**config.mk**
```make
export PLATFORM = asap7
export DESIGN_NAME = riscv_muldiv_arbiter
export DESIGN_NICKNAME = d
export VERILOG_FILES = /design/src/rtl/riscv_muldiv_arbiter.sv
export SDC_FILE = /design/constraint.sdc
export NUM_CORES = 1
export LEC_CHECK = 0
export BUFFER_PORTS_ARGS = -buffer_cell BUFx4_ASAP7_75t_R
export CAP_MARGIN = 20
export CORE_MARGIN = 3
export CORE_UTILIZATION = 24
export CORNER = TC
export DETAILED_ROUTE_END_ITERATION = 8
export PLACE_DENSITY = 0.54
export SETUP_SLACK_MARGIN = 2.0
export SYNTH_ARGS = -nofsm -noshare
export SYNTH_HDL_FRONTEND = slang
export SYNTH_SLANG_ARGS = --single-unit
```
**constraint.sdc**
```tcl
# times in ps, capacitances in fF
create_clock -name clock -period 320 [get_ports clock]
set_input_delay 16 -clock clock [delete_from_list [all_inputs] [get_ports clock]]
set_output_delay 16 -clock clock [all_outputs]
set_load 1 [all_outputs]
```
**src/rtl/riscv_muldiv_arbiter.sv**
```systemverilog
// Two-port round-robin front end for a shared iterative RISC-V M-extension unit.
// Zero-operand ops and exact repeats of the last unit op are answered without starting the unit.
module riscv_muldiv_arbiter #(
   parameter bit ZERO_BYPASS = 1'b1,
   parameter bit CACHE_EN    = 1'b1
) (
   input  logic        clock,
   input  logic        reset,
   input  logic        req0_valid,
   output logic        req0_ready,
   input  logic [2:0]  req0_funct3,
   input  logic [31:0] req0_s1,
   input  logic [31:0] req0_s2,
   input  logic        req1_valid,
   output logic        req1_ready,
   input  logic [2:0]  req1_funct3,
   input  logic [31:0] req1_s1,
   input  logic [31:0] req1_s2,
   output logic        rsp0_valid,
   output logic [31:0] rsp0_data,
   output logic        rsp1_valid,
   output logic [31:0] rsp1_data,
   output logic        mu_start,
   output logic [2:0]  mu_funct3,
   output logic [31:0] mu_s1,
   output logic [31:0] mu_s2,
   input  logic        mu_done,
   input  logic [31:0] mu_result
);

   typedef enum logic [1:0] {ST_IDLE, ST_ISSUE, ST_WAIT, ST_RESP} state_e;

   state_e      state_q, state_d;
   logic        owner_q, owner_d;
   logic        last_grant_q, last_grant_d;
   logic [2:0]  funct3_q, funct3_d;
   logic [31:0] s1_q, s1_d;
   logic [31:0] s2_q, s2_d;
   logic [31:0] data_q, data_d;
   logic        cache_valid_q, cache_valid_d;
   logic [2:0]  cache_funct3_q, cache_funct3_d;
   logic [31:0] cache_s1_q, cache_s1_d;
   logic [31:0] cache_s2_q, cache_s2_d;
   logic [31:0] cache_result_q, cache_result_d;

   logic        req_any;
   logic        grant_sel;
   logic [2:0]  sel_funct3;
   logic [31:0] sel_s1;
   logic [31:0] sel_s2;
   logic [31:0] zero_result;
   logic        zero_hit;
   logic        cache_hit;

   // On a tie the requester that did not win last time goes first.
   always_comb begin : grant_select
      req_any = req0_valid | req1_valid;
      if (req0_valid && req1_valid) begin
         grant_sel = ~last_grant_q;
      end else begin
         grant_sel = req1_valid;
      end
      sel_funct3 = grant_sel ? req1_funct3 : req0_funct3;
      sel_s1     = grant_sel ? req1_s1     : req0_s1;
      sel_s2     = grant_sel ? req1_s2     : req0_s2;
   end

   always_comb begin : bypass_eval
      zero_result = '0;
      if (sel_s2 == '0) begin
         if (!sel_funct3[2]) begin
            zero_result = '0;
         end else if (!sel_funct3[1]) begin
            zero_result = '1;
         end else begin
            zero_result = sel_s1;
         end
      end
      zero_hit  = ZERO_BYPASS && ((sel_s1 == '0) || (sel_s2 == '0));
      cache_hit = CACHE_EN && cache_valid_q &&
                  (cache_funct3_q == sel_funct3) &&
                  (cache_s1_q == sel_s1) && (cache_s2_q == sel_s2);
   end

   always_comb begin : next_state
      state_d = state_q;
      case (state_q)
         ST_IDLE: begin
            if (req_any) begin
               state_d = (zero_hit || cache_hit) ? ST_RESP : ST_ISSUE;
            end
         end
         ST_ISSUE: state_d = ST_WAIT;
         ST_WAIT: begin
            if (mu_done) begin
               state_d = ST_RESP;
            end
         end
         ST_RESP: state_d = ST_IDLE;
         default: state_d = ST_IDLE;
      endcase
   end

   always_comb begin : datapath_next
      owner_d        = owner_q;
      last_grant_d   = last_grant_q;
      funct3_d       = funct3_q;
      s1_d           = s1_q;
      s2_d           = s2_q;
      data_d         = data_q;
      cache_valid_d  = cache_valid_q;
      cache_funct3_d = cache_funct3_q;
      cache_s1_d     = cache_s1_q;
      cache_s2_d     = cache_s2_q;
      cache_result_d = cache_result_q;
      case (state_q)
         ST_IDLE: begin
            if (req_any) begin
               owner_d  = grant_sel;
               funct3_d = sel_funct3;
               s1_d     = sel_s1;
               s2_d     = sel_s2;
               // Zero bypass outranks the cache when both would answer.
               data_d   = zero_hit ? zero_result : cache_result_q;
            end
         end
         ST_WAIT: begin
            if (mu_done) begin
               data_d         = mu_result;
               cache_valid_d  = CACHE_EN;
               cache_funct3_d = funct3_q;
               cache_s1_d     = s1_q;
               cache_s2_d     = s2_q;
               cache_result_d = mu_result;
            end
         end
         ST_RESP: last_grant_d = owner_q;
         default: ;
      endcase
   end

   // Outputs are forced low while reset is high so an abandoned op never strobes.
   always_comb begin : outputs
      req0_ready = 1'b0;
      req1_ready = 1'b0;
      rsp0_valid = 1'b0;
      rsp1_valid = 1'b0;
      rsp0_data  = '0;
      rsp1_data  = '0;
      mu_start   = 1'b0;
      mu_funct3  = '0;
      mu_s1      = '0;
      mu_s2      = '0;
      if (!reset) begin
         case (state_q)
            ST_IDLE: begin
               req0_ready = req_any && !grant_sel;
               req1_ready = req_any && grant_sel;
            end
            ST_ISSUE: begin
               mu_start  = 1'b1;
               mu_funct3 = funct3_q;
               mu_s1     = s1_q;
               mu_s2     = s2_q;
            end
            ST_RESP: begin
               rsp0_valid = !owner_q;
               rsp1_valid = owner_q;
               rsp0_data  = owner_q ? '0 : data_q;
               rsp1_data  = owner_q ? data_q : '0;
            end
            default: ;
         endcase
      end
   end

   always_ff @(posedge clock) begin : state_reg
      if (reset) begin
         state_q        <= ST_IDLE;
         owner_q        <= 1'b0;
         last_grant_q   <= 1'b1;
         funct3_q       <= '0;
         s1_q           <= '0;
         s2_q           <= '0;
         data_q         <= '0;
         cache_valid_q  <= 1'b0;
         cache_funct3_q <= '0;
         cache_s1_q     <= '0;
         cache_s2_q     <= '0;
         cache_result_q <= '0;
      end else begin
         state_q        <= state_d;
         owner_q        <= owner_d;
         last_grant_q   <= last_grant_d;
         funct3_q       <= funct3_d;
         s1_q           <= s1_d;
         s2_q           <= s2_d;
         data_q         <= data_d;
         cache_valid_q  <= cache_valid_d;
         cache_funct3_q <= cache_funct3_d;
         cache_s1_q     <= cache_s1_d;
         cache_s2_q     <= cache_s2_d;
         cache_result_q <= cache_result_d;
      end
   end

endmodule
```
* After elaboration in Yosys (flattened, before gate mapping)
Index checks and enable logic that the tools add are counted.
** Word-level totals
- Logic and storage cells :: 77
- Input port bits :: 171
- Register bits after elaboration :: 203
** Operators by class
- Multiplexer cells :: 37
- Equal/unequal tests :: 8
- Reduce and logical (&&, ||, !) cells :: 18
- Bitwise logic cells :: 2
** Operators with widths (number)
- two-way mux 32 bit :: 18
- equality test 32 bit :: 2
- logical NOT 32 bit :: 2
- one-hot mux 32 bit (2 select lines) :: 1
- two-way mux 1 bit :: 11
- two-way mux 3 bit :: 3
- one-hot mux 2 bit (4 select lines) :: 1
- logical AND 1 bit :: 6
- two-way mux 2 bit :: 3
- AND reduction 2 bit :: 3
- equality test 2 bit, second input constant :: 2
- != test 2 bit, second input constant :: 2
- equality test 3 bit :: 1
- AND reduction 3 bit :: 1
- equality test 2 x 1 -> 1 bit, second input constant :: 1
- logical NOT 1 bit :: 2
- logical NOT 2 bit :: 1
- logical OR 1 bit :: 2
- nonzero test 2 bit :: 1
- inverter 1 bit :: 1
- bitwise OR 1 bit :: 1

* Logic depth before layout (Yosys ltp)
Gate-level depths: netlist of the first run.
- Depth in word-level cells :: 11
- Mapped depth :: 11
- Mapped depth without buffers :: 8

* Least setup slack after synthesis of the first run
OpenSTA, ideal clock, no wires.
- Path kind :: register to register
- From :: register last_grant_q
- To :: register state_q[1]
- Setup slack :: -25.8 ps
- Required time :: 300.4 ps
- Stages on the path, launching flop included :: 11
- Data arrival time :: 326.2 ps
- Path through :: DFFHQNx1 -> BUFx3 -> OAI21x1 -> BUFx6f -> BUFx6f -> AO21x1 -> OA21x2 -> AND4x1 -> AND5x1 -> AND4x1 -> AO21x1
** On the way
- Longest elaborated chain between the ends :: 11
- Elaborated cells on any way between the ends :: 18
- Classes of those cells :: 3 x eq/ne; 7 x mux; 1 x bitwise; 7 x reduce/logical
** RTL lines
- start, declared :: line 35 : logic last_grant_q, last_grant_d;
- start signal, assigned :: line 194 : last_grant_q <= last_grant_d;
- inverter 1 bit * :: line 59 : grant_sel = ~last_grant_q;
- two-way mux 1 bit * :: line 58 : if (req0_valid && req1_valid) begin
- parallel branches: the longest is 5 deep, another holds two-way mux 32 bit
- logical OR 1 bit * :: line 90 : state_d = (zero_hit || cache_hit) ? ST_RESP : ST_ISSUE;
- two-way mux 2 bit * :: line 90
- two-way mux 2 bit * :: line 89 : if (req_any) begin
- one-hot mux 2 bit (4 select lines) * :: line 87 : case (state_q)
- end signal, assigned :: line 192 : state_q <= state_d;
- end, declared :: line 33 : state_e state_q, state_d;
Every way passes the cells marked *. The select of a mux whose other input is x is not followed.
A chain may end at the register's enable or synchronous reset.

* Final worst setup path of the first run
- From :: register last_grant_q
- To :: register data_q[18]
** On the way
- Longest elaborated chain between the ends :: 9
- Elaborated cells on any way between the ends :: 14
- Classes of those cells :: 10 x mux; 1 x bitwise; 3 x reduce/logical
** RTL lines
- inverter 1 bit * :: line 59
- two-way mux 1 bit * :: line 58
- parallel branches: the longest is 4 deep, another holds two-way mux 32 bit
- two-way mux 32 bit * :: line 124 : data_d = zero_hit ? zero_result : cache_result_q;
- two-way mux 32 bit * :: line 118 : if (req_any) begin
- one-hot mux 32 bit (2 select lines) * :: line 116 : case (state_q)
- end signal, assigned :: line 198 : data_q <= data_d;
- end, declared :: line 39 : logic [31:0] data_q, data_d;
Marked as above.

==> results of run 1 <==
-- sequential cells by signal, summed over array words and instances, names as in the netlist --
signal and flops:
cache_result_q 32, owner_q 1, cache_funct3_q 3, data_q 32
cache_s2_q 32, last_grant_q 1, s2_q 32, s1_q 32
state_q 2, cache_s1_q 32, funct3_q 3, cache_valid_q 1
-- logic make-up after synthesis --
logic type	share of synthesized area
flops	0.346
compound gates	0.280
buf+inv	0.0868
xor+xnor	0.0422
simple gates	0.245
-- layout by cell type (no fill, tap or decap), types with 28 or more instances in the layout --
| cell type | n |
|---|---|
| XOR2x2 | 42 |
| AO21x1 | 63 |
| BUFx4 | 171 |
| DFFHQNx1 | 203 |
| NAND2x1 | 171 |
| OA211x2 | 246 |
| BUFx2 | 86 |
| BUFx6f | 174 |
| AO221x1 | 29 |
| INVx1 | 102 |
| BUFx3 | 86 |
| NOR2x2 | 160 |
| OAI21x1 | 37 |
| AND2x2 | 28 |
-- cell type report --
type / count / area [um2]
Timing Repair Buffer: 551 / 65.1
Clock inverter: 4 / 0.904
Tap cell: 246 / 7.17
Clock buffer: 19 / 5.57
Sequential cell: 203 / 59.2
Inverter: 109 / 5.00
Fill cell: 3209 / 458
Multi-Input combinational cell: 908 / 105
-- final timing paths --
check / slack (ps) / cells after the start / from / to
min: 3 / 5 / mu_result[20] / data_q[20]$_SDFFE_PP0P_
min reg2reg: 69 / 2 / cache_valid_q$_SDFFE_PP0P_ / cache_valid_q$_SDFFE_PP0P_
max reg2reg: -60 / 10 / last_grant_q$_SDFFE_PP1P_ / data_q[18]$_SDFFE_PP0P_
max: -60 / 10 / last_grant_q$_SDFFE_PP1P_ / data_q[18]$_SDFFE_PP0P_
-- per-layer routing --
layer | track usage | up-vias | routed length, um | part of all wire
M2 | 0.160 | 8447 | 2540 | 0.35
M1 | - | 5596 | - | -
M5 | 0.0380 | 10 | 585 | 0.080
M6 | 0 | 0 | 5 | 0.00069
M7 | 0 | - | 0 | 0
M4 | 0.0471 | 256 | 1070 | 0.15
M3 | 0.140 | 1147 | 3080 | 0.42
-- through the flow --
step | setup WS (ps) | hold WS [ps] | cell area [um2] | std cells
finish | -59.5 | 2.54 | 248 | 2040
global route | -61.7 | 0.249 | 248 | 2040
CTS | -53.3 | 0.296 | 246 | 2039
detailed placement | -57.6 | 54.3 | 211 | 1877
global placement | -53.1 | 53.5 | 211 | 1877
floorplan | -19.0 | 25.9 | 172 | 1341
-- power breakdown --
part           leakage, nW  internal, mW  switching (mW)
Clock                 9.34         0.380           0.306
Combinational          217         0.361           0.315
Sequential            45.4         0.874           0.114
-- worst max-delay path, cell delays in order, from the launching register on --
cell	delay, ps
DFFHQNx1	64
BUFx3	29
OA21x2	35
OR5x1	48
AOI22x1	21
AND4x1	37
BUFx6f	24
BUFx6f	26
OA211x2	27
AO21x1	19
AO32x1	25
-- timing repair --
action | in CTS | in global routing
hold endpoints to repair | 80 | 4
endpoints found under the setup margin | 168 | 173
resized for setup | 470 | 75
pin swaps | 40 | 18
gates cloned | 21 | 0
setup buffers | 36 | 11
hold buffers | 82 | 4
==> metrics.cfg, run 1 <==
[outcome]
status=complete, but fails checks
violations=setup timing

[cts]
tritoncts=done
cts.path.max_buffers=3
clock_sinks=203
h-tree-depth=1
cts_root_buf=BUFx8
clkLatencyLatePin_ps=84
cts_made_buffers=14
path_clk_slew_ps=19

[power]
p_per_area_nw_per_um2=9470
total_power_mw=2.35
leakagePower_nw=272
vdd_ir_drop_max_mv=5.52

[detailed_routing]
drtIter0Drc=352
drcViolationCount=0
wl_um=7280
ant_nets=0
num_vias=15500
wl_per_cell_um=3.57
drtPass1Iterations=4
vias_per_cell=7.58

[yosys]
ys_seq_elements=203
synth_top_area_cell=DFFHQNx1
synth.area.top_cells=DFFHQNx1, OA211x2, NAND2x1
synth_nets=1512
yosysMostFrequentCell=OA211x2
syn_area_um2=171
synthCells=1341
synth_top_flop_cell=DFFHQNx1
synthArstFlopShare=0
netlist.area_leader.share=0.346
synthTopCellsByCount=OA211x2, DFFHQNx1, NAND2x1
ys_types=36
avgSynthCellArea_um2=0.128
ys_seq_area_frac=0.346
ys_warn_count=1

[sta]
rsz0062_at_grt=yes
skew_ps=7.18
fin_tns_setup_ps=-4340
setup_viol=153
slew_violations=0
fin_ws_ps=-59.5
timing.final.crit_period_ps=380
finalHoldViolations=0
worstMarginPinSlew_ps=204
post-route-period-util=1.19
max_freq_mhz=2630
slew_headroom=0.362

[layout]
nNetsFinal=1958
area_growth_pct=44.9
diodes=0
drive_gt1_frac=0.612
final_util=0.352

[floorplanning]
die_area_um2=1070
initial_utilization=0.243
chipWidth_um=32.7
pin_count=307
core-area_um2=706
row_count=98
fp.dieH_um=32.7

[global_routing]
grt_usage=0.0779
grt_first_pass_wirelength_um=9910
grt-ovfl-total=0
grt_start_max_net_pins=174
first_global_vias=13900

[place]
port-buffer-count=306
place.gp.congestion=0.589
hpwl_um=5490

[worst_setup_path]
endpoint_kind=flip-flop
critPathLaunchType=flip-flop
crit_type=reg -> reg
worst-path-max-fanout=7
required_ps=389
arrival_ps=448

[min_path]
min_path_type=in -> reg

[flow_run]
maxCapViolCount=0

(Power assumes the default switching activity.)
==> run 2, diff against run 1 <==
--- a/config.mk
+++ b/config.mk
@@ -13,6 +13,8 @@
 export DETAILED_ROUTE_END_ITERATION = 8
 export PLACE_DENSITY = 0.54
 export SETUP_SLACK_MARGIN = 2.0
+export SKIP_CTS_REPAIR_TIMING = 1
 export SYNTH_ARGS = -nofsm -noshare
 export SYNTH_HDL_FRONTEND = slang
 export SYNTH_SLANG_ARGS = --single-unit
+export TNS_END_PERCENT = 30
==> run 2 against run 1 <==
Against the previous run:
- the flow still finishes with violations (setup timing)
- utilization shrank 2.8 points
- non-clock buffer count shrank 39
- clock power shrank 7.3%
- register-to-register slack lost 8 ps
- critical endpoint is now data_q[30]$_SDFFE_PP0P_
- largest cell class unchanged
==> metrics.cfg, run 2 (synthesis results as in run 1) <==
[place]
hpwl_um=5470  ; -0.34%
place.gp.congestion=0.593  ; +0.66%
port-buffer-count=306  ; unchanged
dpl_cell_area_um2=211  ; -0.11%
dpl.cell_count=1881  ; +0.21%

[layout]
drive_gt1_frac=0.538  ; -0.0745
diodes=0  ; unchanged
final_area_um2=228  ; -8.0%
layout.cells.most_common=BUFx4
most-common-layout-cells=BUFx4, OA211x2, DFFHQNx1, NAND2x1, NOR2x1
nNetsFinal=1919  ; -2.0%
area_growth_pct=33.3
fin_cells=2002  ; -1.9%

[floorplanning]
row_count=98  ; unchanged
initial_utilization=0.243  ; unchanged
core-area_um2=706  ; unchanged
chipWidth_um=32.7  ; unchanged
pin_count=307  ; unchanged
die_area_um2=1070  ; unchanged
fp.dieH_um=32.7  ; unchanged

[detailed_routing]
routed-wl-m4_um=911  ; -15%
vias_per_cell=7.63  ; +0.65%
dr_wl_m3_um=2930  ; -4.8%
m2_length_um=2580  ; +1.6%
drcViolationCount=0  ; unchanged
wl_per_cell_um=3.49  ; -2.3%
num_vias=15300  ; -1.2%
wl_um=6980  ; -4.1%
drtPass1Iterations=6  ; +2
drtIter0Drc=415  ; +18%
ant_nets=0  ; unchanged

[global_routing]
grt_usage=0.0724  ; -0.00545
grt_first_pass_wirelength_um=9230  ; -6.8%
grt_start_max_net_pins=174  ; unchanged
first_global_vias=12800  ; -7.5%
grt-ovfl-total=0  ; unchanged

[worst_setup_path]
slowest_delay_ps=69  ; +5 ps
endpoint_kind=flip-flop
crit_type=reg -> reg
worst-path-max-fanout=20  ; +13
r2r_start=last_grant_q$_SDFFE_PP1P_
crit_end=data_q[30]$_SDFFE_PP0P_
crit_path_start=last_grant_q$_SDFFE_PP1P_
ff2ff_setup_slack_ps=-67  ; -8 ps
critPathLaunchType=flip-flop
required_ps=394  ; +5 ps
rr_endpoint=data_q[30]$_SDFFE_PP0P_
arrival_ps=461  ; +12 ps
ff2ff_path_depth=10  ; unchanged
crit_top_cell=BUFx6f
worstPathCellList=OAI21x1, BUFx6f, BUFx4f, OR5x1, AO22x1, OR4x1, NAND2x2, BUFx6f, OA211x2, NOR2x2
crit_slowest_cell=DFFHQNx2

[min_path]
min_path_type=in -> reg

[cts]
h-tree-depth=1  ; unchanged
tritoncts=done
clock_sinks=203  ; unchanged
clkLatencyLatePin_ps=85  ; about the same
cts_made_buffers=14  ; unchanged
cts_root_buf=BUFx8
path_clk_slew_ps=17  ; -2 ps
cts.path.max_buffers=3  ; unchanged

[sta]
fin_tns_setup_ps=-4878  ; -538 ps
slew_violations=0  ; unchanged
fin_ws_ps=-67.0  ; -7.52 ps
skew_ps=8.44  ; +1.25 ps
post-route-period-util=1.21  ; +0.0235
worstMarginPinSlew_ps=217  ; +12.4 ps
slew_headroom=0.323  ; -0.0388
rsz0062_at_grt=yes
finalHoldViolations=0  ; unchanged
timing.final.crit_period_ps=387  ; +7.52 ps
setup_viol=161  ; +5.2%
max_freq_mhz=2580  ; -1.9%

[outcome]
status=complete, but fails checks
violations=setup timing

[flow_run]
maxCapViolCount=0  ; unchanged

[power]
p_per_area_nw_per_um2=9820  ; +3.6%
leakagePower_nw=227  ; -17%
vdd_ir_drop_max_mv=3.87  ; -30%

==> run 2: per-stage QoR <==
step	power, mW	util	setup slack (ps)	hold WS (ps)
6_report	2.24	0.323	-67.0	3.79
3_5_place_dp	1.58	0.299	-65.7	53.9
4_1_cts	2.20	0.307	-66.5	-36.3
5_1_grt	2.30	0.323	-68.2	0.330
2_1_floorplan	1.39	-	-19.0	25.9
3_3_place_gp	1.58	0.299	-60.1	53.4
==> run 2: worst min-delay path by stage <==
stage,endpoint,start,slack (ps),cells past startpoint
2_1_floorplan,data_q[6]$_SDFFE_PP0P_,mu_result[6],26,2
3_3_place_gp,data_q[6]$_SDFFE_PP0P_,mu_result[6],53,3
3_5_place_dp,data_q[6]$_SDFFE_PP0P_,mu_result[6],54,3
4_1_cts,data_q[6]$_SDFFE_PP0P_,mu_result[6],-36,3
5_1_grt,cache_result_q[27]$_SDFFE_PP0P_,mu_result[27],0.3,4
6_report,s2_q[0]$_SDFFE_PP0P_,req0_s2[0],4,3
==> run 2: layout make-up <==
cell class | instances | area (um2)
fill | 3268 | 478
clock inverter | 3 | 0.525
multi-input combinational | 908 | 98.7
inverter | 109 | 4.86
clock buffer | 21 | 5.21
timing repair buffer | 512 | 52.5
sequential | 203 | 59.2
tap | 246 | 7.17
==> run 2: worst max-delay path, delay by kind of cell, from the launching register on <==
| family | cells | cell delay, ps |
|---|---|---|
| flip-flops | 1 | 69 |
| buffers and inverters | 3 | 82 |
| AO/OA/AOI/OAI | 3 | 86 |
| AND/OR/NAND/NOR | 4 | 130 |
==> run 2: where the power goes <==
| part | switching [mW] | internal (mW) | total [mW] |
|---|---|---|---|
| clock network | 0.294 | 0.342 | 0.636 |
| logic | 0.300 | 0.335 | 0.635 |
| registers | 0.0951 | 0.875 | 0.970 |
| total | 0.689 | 1.55 | 2.24 |
==> run 2: layer usage <==
layer	global-route usage	part of all wire	vias to the layer above
M2	0.156	0.37	8345
M3	0.126	0.42	1163
M6	0	0	0
M4	0.0382	0.13	229
M5	0.0380	0.080	10
M7	0	0	-
M1	-	-	5519
==> run 3, diff against run 2 <==
--- a/config.mk
+++ b/config.mk
@@ -10,10 +10,12 @@
 export CORE_MARGIN = 3
 export CORE_UTILIZATION = 24
 export CORNER = TC
+export CTS_CLUSTER_DIAMETER = 20
 export DETAILED_ROUTE_END_ITERATION = 8
 export PLACE_DENSITY = 0.54
 export SETUP_SLACK_MARGIN = 2.0
 export SKIP_CTS_REPAIR_TIMING = 1
+export SKIP_LAST_GASP = 1
 export SYNTH_ARGS = -nofsm -noshare
 export SYNTH_HDL_FRONTEND = slang
 export SYNTH_SLANG_ARGS = --single-unit
==> run 3 against run 2 <==
Against the previous run:
- the flow still finishes with violations (setup timing)
- non-clock buffer count unchanged
- routed wire length down 0.20%
- flip-flop and latch count unchanged
- total power down 0.22%
- utilization down 0.19 points
- sequential share of layout area up 0.15 points
- die area unchanged
- via count up 0.20%
- fmax down 0.11%
- clock power about the same
==> metrics.cfg, run 3 (synthesis results as in run 1) <==
[worst_setup_path]
ff2ff_path_depth=10  ; unchanged
required_ps=394  ; about the same
ff2ff_setup_slack_ps=-67  ; about the same
critPathLaunchType=flip-flop
worst-path-max-fanout=20  ; unchanged
endpoint_kind=flip-flop
crit_end=data_q[30]$_SDFFE_PP0P_
rr_endpoint=data_q[30]$_SDFFE_PP0P_
r2r_start=last_grant_q$_SDFFE_PP1P_
crit_type=reg -> reg
crit_path_start=last_grant_q$_SDFFE_PP1P_
arrival_ps=461  ; about the same

[sta]
post-route-period-util=1.21  ; +0.00140
max_freq_mhz=2580  ; -0.11%
slew_headroom=0.345  ; +0.0219
rsz0062_at_grt=yes
fin_tns_setup_ps=-6137  ; -1259 ps
slew_violations=0  ; unchanged
skew_ps=7.55  ; -0.880 ps
setup_viol=165  ; +2.5%
fin_ws_ps=-67.5  ; -0.447 ps
timing.final.crit_period_ps=387  ; +0.447 ps
finalHoldViolations=0  ; unchanged
worstMarginPinSlew_ps=210  ; -7.00 ps

[layout]
drive_gt1_frac=0.531  ; -0.00683
multiInputGateArea_um2=98.2  ; -0.58%
nFillCells=3271  ; +0.092%
area_growth_pct=32.5
nNetsFinal=1919  ; unchanged
seqCellArea_um2=59.2  ; unchanged
most-common-layout-cells=BUFx4, OA211x2, DFFHQNx1, NAND2x1, NOR2x1
layout.cells.most_common=BUFx4
diodes=0  ; unchanged

[floorplanning]
initial_utilization=0.243  ; unchanged
core-area_um2=706  ; unchanged
fp.dieH_um=32.7  ; unchanged
chipWidth_um=32.7  ; unchanged
row_count=98  ; unchanged
pin_count=307  ; unchanged
die_area_um2=1070  ; unchanged

[place]
hpwl_um=5470  ; unchanged
post-place-ws_ps=-65.7  ; unchanged
place.gp.congestion=0.593  ; unchanged
port-buffer-count=306  ; unchanged

[power]
p_per_area_nw_per_um2=9850  ; +0.37%
vdd_ir_drop_max_mv=3.86  ; about the same
leakagePower_nw=223  ; -1.4%

[global_routing]
grt_first_pass_wirelength_um=9230  ; unchanged
grt-ovfl-total=0  ; unchanged
grt_start_max_net_pins=174  ; unchanged
grt_usage=0.0724  ; unchanged
first_global_vias=12800  ; unchanged

[cts]
clkLatencyLatePin_ps=83  ; -2 ps
clock_sinks=203  ; unchanged
h-tree-depth=1  ; unchanged
cts.path.max_buffers=3  ; unchanged
cts_made_buffers=14  ; unchanged
tritoncts=done
cts_root_buf=BUFx8
path_clk_slew_ps=18  ; about the same

[flow_run]
maxCapViolCount=0  ; unchanged

[detailed_routing]
wl_per_cell_um=3.48  ; -0.20%
wl_um=6970  ; -0.20%
drtPass1Iterations=6  ; unchanged
num_vias=15300  ; +0.20%
drtIter0Drc=416  ; +0.24%
ant_nets=0  ; unchanged
vias_per_cell=7.64  ; +0.20%
drcViolationCount=0  ; unchanged

[outcome]
violations=setup timing
status=complete, but fails checks

[min_path]
min_path_type=in -> reg

run 3: worst min-delay path by stage:
stage	start	to	cells after the start
floorplan	mu_result[6]	data_q[6]$_SDFFE_PP0P_	2
global placement	mu_result[6]	data_q[6]$_SDFFE_PP0P_	3
detailed placement	mu_result[6]	data_q[6]$_SDFFE_PP0P_	3
CTS	mu_result[6]	data_q[6]$_SDFFE_PP0P_	3
global route	mu_result[27]	cache_result_q[27]$_SDFFE_PP0P_	4
finish	req0_s2[0]	s2_q[0]$_SDFFE_PP0P_	3
run 3: metal layers:
metal,global-route usage,part of all wire,up-vias,routed length [um]
M4,0.0382,0.13,232,928
M5,0.0380,0.080,8,557
M3,0.126,0.42,1162,2920
M2,0.156,0.37,8375,2560
M6,0,0,0,0
M7,0,0,-,0
M1,-,-,5519,-
run 3: critical path, cell delays in order, from the launching register on:
cell and delay, ps:
DFFHQNx2 69, OAI21x1 20, BUFx6f 24, BUFx4f 29, OR5x1 58, AO22x1 32
OR4x1 40, NAND2x2 22, BUFx6f 29, OA211x2 35, NOR2x2 9
run 3: through the flow:
| stage | hold slack (ps) | util | cells | area [um2] | power [mW] |
|---|---|---|---|---|---|
| 2_1_floorplan | 25.9 | - | 1341 | 172 | 1.39 |
| 4_1_cts | -36.3 | 0.307 | 1905 | 217 | 2.20 |
| 6_report | 3.32 | 0.321 | 2002 | 227 | 2.24 |
| 5_1_grt | 0.330 | 0.321 | 2002 | 227 | 2.29 |
| 3_5_place_dp | 53.9 | 0.299 | 1881 | 211 | 1.58 |
| 3_3_place_gp | 53.4 | 0.299 | 1881 | 211 | 1.58 |
run 3: where the power goes:
part           internal [mW]  total, mW  switching, mW  leakage (nW)
clock                  0.342      0.636          0.295          8.34
sequential             0.875      0.968         0.0934          45.4
combinational          0.333      0.631          0.298           170
total                   1.55       2.24          0.686           223
run 3: layout make-up:
class | count | share of cell area
Multi-Input combinational cell | 908 | 0.433
Sequential cell | 203 | 0.261
Timing Repair Buffer | 512 | 0.228
Tap cell | 246 | 0.0316
Clock buffer | 21 | 0.0229
Inverter | 109 | 0.0214
Clock inverter | 3 | 0.00231
